==> src/rtl/sra_shift_unit.sv <==
// 16-bit arithmetic shift-right unit: four-stage logarithmic barrel shifter
// (shift by 1, 2, 4, 8), with valid carried alongside the data and a global stall.
module sra_shift_unit #(
    parameter int WIDTH = 16,
    parameter int SHW   = 4
) (
    input  logic             clk,
    input  logic             rst,
    input  logic             en,
    input  logic             in_valid,
    input  logic [WIDTH-1:0] A,
    input  logic [SHW-1:0]   shamt,
    output logic [WIDTH-1:0] out,
    output logic             out_valid,
    output logic             zero,
    output logic             neg
);

    // One conditional sign-filling shift; the MSB of d is always the original sign.
    function automatic logic signed [WIDTH-1:0] sra_step(
        input logic signed [WIDTH-1:0] d,
        input logic                    sel,
        input int unsigned             amt
    );
        return sel ? (d >>> amt) : d;
    endfunction

    logic signed [WIDTH-1:0] data_p0, data_p1, data_p2, data_p3;
    logic        [SHW-2:0]   sh_p0;
    logic        [SHW-3:0]   sh_p1;
    logic                    sh_p2;
    logic                    vld_p0, vld_p1, vld_p2, vld_p3;

    always_ff @(posedge clk) begin
        if (rst) begin
            vld_p0  <= 1'b0;
            vld_p1  <= 1'b0;
            vld_p2  <= 1'b0;
            vld_p3  <= 1'b0;
            data_p0 <= '0;
            data_p1 <= '0;
            data_p2 <= '0;
            data_p3 <= '0;
            sh_p0   <= '0;
            sh_p1   <= '0;
            sh_p2   <= 1'b0;
        end else if (en) begin
            // stage 0: shift by 1
            vld_p0  <= in_valid;
            data_p0 <= sra_step($signed(A), shamt[0], 1);
            sh_p0   <= shamt[SHW-1:1];
            // stage 1: shift by 2
            vld_p1  <= vld_p0;
            data_p1 <= sra_step(data_p0, sh_p0[0], 2);
            sh_p1   <= sh_p0[SHW-2:1];
            // stage 2: shift by 4
            vld_p2  <= vld_p1;
            data_p2 <= sra_step(data_p1, sh_p1[0], 4);
            sh_p2   <= sh_p1[SHW-3];
            // stage 3: shift by 8
            vld_p3  <= vld_p2;
            data_p3 <= sra_step(data_p2, sh_p2, 8);
        end
    end

    assign out       = data_p3;
    assign out_valid = vld_p3;
    assign zero      = (data_p3 == '0);
    assign neg       = data_p3[WIDTH-1];

endmodule

==> config.mk <==
export PLATFORM = asap7
export DESIGN_NAME = sra_shift_unit
export DESIGN_NICKNAME = d
export VERILOG_FILES = /design/src/rtl/sra_shift_unit.sv
export SDC_FILE = /design/constraint.sdc
export NUM_CORES = 1
export LEC_CHECK = 0
export BUFFER_PORTS_ARGS = -buffer_cell BUFx2_ASAP7_75t_R
export CORE_ASPECT_RATIO = 0.8
export CORE_MARGIN = 1.5
export CORE_UTILIZATION = 61
export CORNER = WC
export CTS_BUF_LIST = BUFx2_ASAP7_75t_R BUFx4_ASAP7_75t_R BUFx8_ASAP7_75t_R
export DETAILED_ROUTE_END_ITERATION = 12
export GPL_TIMING_DRIVEN = 1
export PLACE_DENSITY = 0.84
export SETUP_SLACK_MARGIN = 5.0
export SKIP_LAST_GASP = 1
export SYNTH_ARGS = -nofsm -noshare
export SYNTH_HDL_FRONTEND = slang
export SYNTH_SLANG_ARGS = --single-unit
==> constraint.sdc <==
# times in ps, capacitances in fF
create_clock -name clk -period 300 [get_ports clk]
set_input_delay 60 -clock clk [delete_from_list [all_inputs] [get_ports clk]]
set_output_delay 60 -clock clk [all_outputs]
set_load 5 [all_outputs]
==> results of run 1 <==
[flip-flops by register name, summed over array words and instances, names as in the netlist]
signal     flops
data_p0       16
data_p1       16
data_p2       16
out           16
sh_p0          3
sh_p1          2
out_valid      1
sh_p2          1
vld_p0         1
vld_p1         1
vld_p2         1
[layout make-up]
cell class	count	area share, %
multi-input cells	253	42.8
repair buffers	86	13.3
clock inverters	5	0.604
clock buffers	10	1.38
well taps	60	2.90
inverters	40	3.28
flip-flops and latches	74	35.7
[logic make-up (layout without fill, tap and decap cells)]
kind of cell           after synthesis  after routing  share of synthesized area (%)
AOI/OAI and AO/OA                  126            126                           26.9
DFF                                 74             74                           40.1
buffers and inverters               94            141                           12.1
and+or+nand+nor                    127            127                           20.9
[worst min-delay path by stage]
stage                     from          end  slack (ps)  depth (start not counted)
global route             A[15]  data_p0[15]           1                          2
finish                   A[15]  data_p0[15]           9                          2
CTS                   shamt[1]     sh_p0[0]           2                          2
detailed placement  data_p0[1]   data_p0[1]          87                          1
global placement    data_p0[1]   data_p0[1]          89                          1
floorplan           data_p0[0]   data_p0[0]          82                          1
[cell usage in the layout (no fill, tap or decap), drive strengths merged]
cell,instances
BUF,96
DFFHQN,74
INV,45
NAND2,39
AND2,38
AO21,37
OR3,37
OAI21,37
OA211,29
AOI211,15
NOR2,8
AO32,8
AND4,3
AND5,1
AND3,1
[per-stage QoR]
step / cells / setup TNS [ps] / hold slack, ps / utilization (%) / setup WS (ps)
2_1_floorplan: 421 / 0 / 82.1 / - / 7.11
3_3_place_gp: 493 / -19.9 / 88.7 / 66.6 / -19.9
3_5_place_dp: 493 / -19.0 / 86.9 / 66.6 / -19.0
4_1_cts: 516 / -715 / 2.33 / 69.4 / -124
5_1_grt: 528 / -949 / 1.39 / 71.2 / -142
6_report: 528 / -671 / 8.83 / 71.2 / -127
[where the power goes]
group          internal, mW  switching (mW)
combinational        0.0581          0.0529
sequential            0.247          0.0117
clock                0.0379          0.0772
[timing repair]
action / CTS / global route
endpoints found under the hold margin: 3 / 4
gates resized for setup: 32 / 27
setup buffers: 8 / 11
setup endpoints to repair: 19 / 34
hold buffers: 1 / 4
pin swaps: 1 / 0
[layer usage]
layer  part of all wire, %  global-route usage [%]
M5                     3.2                    1.95
M3                      48                    12.8
M4                     8.3                    2.22
M2                      41                    17.9
M7                       0                       0
M6                       0                       0
==> results.yml, run 1 <==
layout:
  area_delta_synth_final_pct: 12.2
  stdcell_area_um2: 60.4
  fin_nets: 488
  seq_area_um2: 21.6
  num_antenna_cells: 0
  fill_cells: 409
  drive_gt1_share_pct: 38.9
  multi_input_area_um2: 25.9
cts:
  clock-sinks: 74
  clk_pin_slew_ps: 58
  htree_levels: 3
  clk_latency_ps: 96
  root_buffer: "BUFx2"
  cts_buffers: 9
  tritoncts: "done"
  cts.path.max_buffers: 2
routing:
  wl_per_cell_um: 1.73
  ant_nets: 0
  drc: 0
  vias: 3626
  routed_wl_um: 913
  initialDrtViolationCount: 117
  wl_m3_um: 434
  wl_m2_um: 372
  m4_wirelength_um: 76
  dr.pass1.iters: 4
  vias_per_cell: 6.87
global_routing:
  grt_max_degree: 32
  first_global_vias: 3356
  grt.total_usage_pct: 7.12
  overflow: 0
  grt_pass1_wl_um: 1490
sta:
  post-route-period-util_pct: 142
  min_period_ps: 427
  relSlewSlack_pct: 51.7
  rsz0062_at_grt: "yes"
  worst_pin_slew_ps: 154
  clock.fmax_mhz: 2340
  setup-violations-final: 19
  fin_ws_ps: -127
  finalHoldViolCount: 0
  fin_skew_ps: 10.9
  slew_violations: 0
setup_path:
  path_cells: "AND4x1 > AND5x1 > AND3x4 > BUFx6f"
  reg2reg_slack_ps: 15
  timing.rr.start: "sh_p0[0]"
  startpoint_type: "register"
  critPathTopFamily: "simple AND/OR/NAND/NOR gates"
  path_class: "register to output pin"
  crit_start: "out[9]"
  rr_worst_depth: 4
  path_depth: 4
  endpoint: "zero"
  critPathMaxStageDelay_ps: 93
  cp_num_buf_inv: 1
  worstPathRequired_ps: 240
  cp.arrival_ps: 367
  cpMaxStageDelayCell: "DFFHQNx1"
  reg2reg_to: "data_p1[10]"
  critPathCaptureType: "output pin"
  cp_max_fo: 2
power_and_ir_drop:
  p_per_area_mw_per_mm2: 8050
  p_total_mw: 0.486
  p_leak_nw: 760
  ir_drop_mv: 4.37
synth:
  ys.warnings.count: 1
  synth_area_leaders: "DFFHQNx1 40%, OAI21x1 8.0%, OA211x2 6.3%"
  yosysSeqAreaShare_pct: 40.1
  ys_types: 22
  yosysTopAreaCell: "DFFHQNx1"
  synthTopCellsByCount: "74 x DFFHQNx1, 44 x BUFx2, 38 x AND2x2, 38 x INVx1, 38 x NAND2x1"
  synth_most_common_cell: "DFFHQNx1"
  synth-async-reset-ratio_pct: 0
  synth_nets: 445
  ys.flop_type: "DFFHQNx1"
  syn_inst: 421
  synthesis.area_um2: 53.8
  synth_top_area_share_pct: 40.1
  syn_avg_cell_area_um2: 0.128
  synth_seq_cells: 74
floorplanning:
  start_util_pct: 63.4
  die_area_um2: 154
  die_h_um: 11.4
  num_io_pins: 43
  placementRows: 30
  core_um2: 84.9
  die_x_um: 13.5
placed_design:
  gp_congestion: 0.526
  place.detailed.hpwl_um: 639
  postPlaceCellArea_um2: 56.5
  port_buffers: 42
min_path:
  hp-class: "input pin to register"
status:
  outcome: "finished with violations"
  violations: "negative setup slack"
flow_run:
  drv_cap: 0
Note: power is estimated with default switching activity, not from simulation.
==> run 2: changes to the inputs <==
- REMOVE_ABC_BUFFERS: unset -> 1
==> run 2 against run 1 <==
Effect of this change:
- the flow still finishes with violations (negative setup slack)
- largest cell class unchanged
- largest power group unchanged
- core utilization decreased by 0.12 points
- die area is the same
- critical path type unchanged
- combinational power is 4% lower
- sequential power barely moved
- register-to-register slack gained 6 ps
- routed wire length decreased by 10%
==> results.yml, run 2 (synthesis results as in run 1) <==
setup_path:
  cp_max_fo: 2
  cpMaxStageDelayCell: "DFFHQNx1"
  cp_num_buf_inv: 1
  worstPathRequired_ps: 240
  critPathTopFamily: "simple AND/OR/NAND/NOR gates"
  startpoint_type: "register"
  path_cells: "AND4x1 > AND5x1 > AND3x1 > BUFx3"
  critPathCaptureType: "output pin"
  path_class: "register to output pin"
  critPathMaxStageDelay_ps: 92
  cp.arrival_ps: 369
sta:
  setup-violations-final: 18
  fin_tns_setup_ps: -415
  rsz0062_at_grt: "yes"
  min_period_ps: 429
  fin_ws_ps: -129
  clock.fmax_mhz: 2330
  post-route-period-util_pct: 143
  relSlewSlack_pct: 52.6
  worst_pin_slew_ps: 152
  finalHoldViolCount: 0
  fin_skew_ps: 8.68
  slew_violations: 0
floorplanning:
  num_io_pins: 43
  start_util_pct: 63.4
  die_area_um2: 154
  placementRows: 30
  die_h_um: 11.4
  core_um2: 84.9
  die_x_um: 13.5
global_routing:
  grt_pass1_wl_um: 1400
  first_global_vias: 3196
  grt.total_usage_pct: 6.60
  overflow: 0
  grt_max_degree: 53
power_and_ir_drop:
  p_per_area_mw_per_mm2: 8180
  ir_drop_mv: 3.45
  p_leak_nw: 759
routing:
  vias: 3449
  vias_per_cell: 6.57
  wl_per_cell_um: 1.57
  dr.pass1.iters: 3
  initialDrtViolationCount: 60
  routed_wl_um: 822
  ant_nets: 0
  drc: 0
layout:
  num_antenna_cells: 0
  drive_gt1_share_pct: 38.3
  fin_nets: 484
  final_common_cell: "DFFHQNx1"
  layout_common_cells: "74 x DFFHQNx1, 52 x BUFx2, 38 x NAND2x1, 38 x AND2x2"
  area_delta_synth_final_pct: 12.0
  stdcell_area_um2: 60.3
  final_cells: 525
placed_design:
  placedCellCount: 495
  postPlaceCellArea_um2: 56.7
  port_buffers: 42
  place.detailed.hpwl_um: 615
  gp_congestion: 0.509
cts:
  clk_latency_ps: 95
  root_buffer: "BUFx2"
  clock-sinks: 74
  cts.path.max_buffers: 2
  clk_pin_slew_ps: 51
  htree_levels: 3
  cts_buffers: 9
  tritoncts: "done"
status:
  outcome: "finished with violations"
  violations: "negative setup slack"
min_path:
  hp-class: "input pin to register"
flow_run:
  drv_cap: 0
## run 2: where the power goes
part	leakage (nW)	total, mW	switching, mW	internal (mW)
clock network	21.7	0.127	0.0706	0.0561
registers	201	0.259	0.0113	0.247
logic	537	0.108	0.0509	0.0562
total	759	0.493	0.133	0.360
## run 2: worst paths after layout
check | startpoint | end | slack [ps] | cells after the start
min | rst | out[10] | 14 | 3
max reg2reg | sh_p1[0] | data_p2[2] | 21 | 4
max | out[7] | zero | -129 | 4
min reg2reg | data_p0[0] | data_p0[0] | 86 | 1
## run 2: cell type report
class                   count  area [µm²]
repair buffers             82        7.80
clock inverters             2       0.117
flip-flops and latches     74        21.6
fillers                   441        24.6
well taps                  60        1.75
inverters                  40        1.97
clock buffers              14        1.33
multi-input cells         253        25.7
## run 2: metal layers
| metal | routed length, µm | GRT usage, % |
|---|---|---|
| M7 | 0 | 0 |
| M6 | 0 | 0 |
| M5 | 16 | 1.61 |
| M4 | 59 | 3.04 |
| M3 | 396 | 12.8 |
| M2 | 349 | 14.8 |
## run 2: per-stage QoR
stage	utilization, %	hold WS [ps]	worst slack, ps	power [mW]
floorplan	-	53.8	-29.4	0.338
global placement	66.8	86.2	-21.3	0.367
detailed placement	66.8	86.9	-27.0	0.369
CTS	69.4	2.23	-130	0.491
global route	71.0	3.83	-145	0.508
finish	71.0	13.7	-129	0.493
## run 2: worst min-delay path: cells and delay by family
family	cells	cell delay, ps
buffers and inverters	2	44
AO/OA/AOI/OAI	1	32
## run 2: what timing repair did
item,in CTS,in global routing
hold endpoints to repair,0,5
hold buffers,0,5
endpoints found under the setup margin,19,20
setup buffers,5,8
resized for setup,24,33
pin swaps,3,2
==> run 3: changes to the inputs <==
- SETUP_SLACK_MARGIN: 5.0 -> 30.0
==> run 3 against run 2 <==
Effect of this change:
- the run still ends with negative setup slack unresolved
- sequential share of layout area is 0.22 points lower
- clock-buffer cell count stayed put
- core utilization is 0.45 points higher
- via count is 0.23% lower
- critical path type unchanged
==> results.yml, run 3 (synthesis results as in run 1) <==
setup_path:
  critPathTopFamily: "simple AND/OR/NAND/NOR gates"
  critPathMaxStageDelay_ps: 91
  startpoint_type: "register"
  reg2reg_to: "data_p2[2]"
  cp_num_buf_inv: 1
  cp_max_fo: 2
  rr_worst_depth: 4
  cp.arrival_ps: 368
  timing.rr.start: "sh_p1[0]"
  cpMaxStageDelayCell: "DFFHQNx1"
  reg2reg_slack_ps: 33
  path_class: "register to output pin"
  path_cells: "AND4x1 > AND5x1 > AND3x1 > BUFx3"
  worstPathRequired_ps: 240
  critPathCaptureType: "output pin"
sta:
  setup-violations-final: 18
  min_period_ps: 428
  finalHoldViolCount: 0
  worst_pin_slew_ps: 120
  fin_ws_ps: -128
  clock.fmax_mhz: 2340
  slew_violations: 0
  fin_skew_ps: 8.62
  post-route-period-util_pct: 143
  relSlewSlack_pct: 62.4
  rsz0062_at_grt: "yes"
  hold_ws_ps: 12.6
global_routing:
  use_m4_pct: 3.04
  grt_max_degree: 53
  grtUsagem3_pct: 12.8
  grt.total_usage_pct: 6.60
  grt_pass1_wl_um: 1390
  grtUsagem2_pct: 14.8
  first_global_vias: 3207
  busiest_layer: "M2"
  overflow: 0
power_and_ir_drop:
  ir_drop_mv: 3.46
  cellInternalPower_mw: 0.361
  p_seq_share_pct: 52.3
  p_per_area_mw_per_mm2: 8160
  combPwrFrac_pct: 22.0
  p_leak_nw: 768
  switching_power_mw: 0.134
  swShare_pct: 27.0
  p_clk_share_pct: 25.7
cts:
  root_buffer: "BUFx2"
  cts.path.max_buffers: 2
  clock-sinks: 74
  cts_buffers: 9
  clk_latency_ps: 96
  clk_pin_slew_ps: 51
  tritoncts: "done"
  htree_levels: 3
floorplanning:
  num_io_pins: 43
  placementRows: 30
  die_x_um: 13.5
  die_h_um: 11.4
  core_um2: 84.9
  die_area_um2: 154
  start_util_pct: 63.4
routing:
  routed_wl_um: 829
  dr.pass1.iters: 4
  wl_per_cell_um: 1.57
  vias_per_cell: 6.53
  vias: 3441
  ant_nets: 0
  drc: 0
  initialDrtViolationCount: 54
layout:
  drive_gt1_share_pct: 38.8
  layout_common_cells: "74 x DFFHQNx1, 52 x BUFx2, 38 x NAND2x1, 38 x AND2x2"
  fin_nets: 486
  final_common_cell: "DFFHQNx1"
  fill_cells: 436
  area_delta_synth_final_pct: 12.7
  num_antenna_cells: 0
min_path:
  hp-class: "input pin to register"
  min-delay-start: "rst"
  min_to: "out[10]"
  whs_path_depth: 3
status:
  violations: "negative setup slack"
  outcome: "finished with violations"
placed_design:
  place.detailed.hpwl_um: 615
  gp_congestion: 0.509
  port_buffers: 42
  place_ws_ps: -27.0
flow_run:
  drv_cap: 0
run 3: cell count changes in the layout (fill, tap and decap cells not counted), sizes merged:
cell | before | now
BUF | 96 | 98
run 3: per-stage QoR:
step | setup TNS, ps | instances | area [µm²] | power, mW | util, %
after floorplan | -670 | 367 | 49.1 | 0.338 | -
after global routing | -757 | 527 | 60.7 | 0.510 | 71.5
after CTS | -581 | 517 | 59.1 | 0.491 | 69.7
after global placement | -21.3 | 495 | 56.7 | 0.367 | 66.8
final | -444 | 527 | 60.7 | 0.495 | 71.5
after detailed placement | -27.0 | 495 | 56.7 | 0.369 | 66.8
run 3: per-layer routing:
metal / routed length (µm) / part of all wire, %
M3: 401 / 48
M5: 16 / 1.9
M2: 351 / 42
M7: 0 / 0
M4: 60 / 7.2
M6: 0 / 0
run 3: layout make-up:
type | count | area, µm² | area share [%]
tap | 60 | 1.75 | 2.88
inverter | 40 | 2.00 | 3.29
timing repair buffer | 84 | 8.15 | 13.4
clock inverter | 2 | 0.117 | 0.192
clock buffer | 14 | 1.33 | 2.19
sequential | 74 | 21.6 | 35.6
multi-input combinational | 253 | 25.7 | 42.4
run 3: repair_timing:
action / CTS / global route
resized for setup: 28 / 37
pin swaps: 3 / 2
endpoints found under the hold margin: 0 / 5
setup endpoints to repair: 50 / 52
hold buffers: 0 / 5
setup buffers: 6 / 7
run 3: power groups by stage:
stage          Clock (mW)  Sequential, mW  Combinational, mW
2_1_floorplan           0           0.269             0.0695
3_3_place_gp            0           0.268             0.0994
3_5_place_dp            0           0.268              0.101
4_1_cts             0.128           0.259              0.105
5_1_grt             0.136           0.260              0.114
6_report            0.127           0.259              0.109
run 3: worst reg2reg max path, delay by kind of cell, from the launching register on:
| kind | cells | stage delay, ps |
|---|---|---|
| compound gates | 2 | 55 |
| simple gates | 1 | 34 |
| buf+inv | 1 | 45 |
| flops | 1 | 109 |
run 3: worst max path at each step:
stage	from	endpoint	slack (ps)	cells past startpoint
floorplan	sh_p2	out[10]	-29	3
global placement	out[14]	zero	-21	4
detailed placement	out[9]	zero	-27	4
CTS	out[7]	zero	-130	4
global route	out[9]	zero	-147	4
finish	out[9]	zero	-128	4
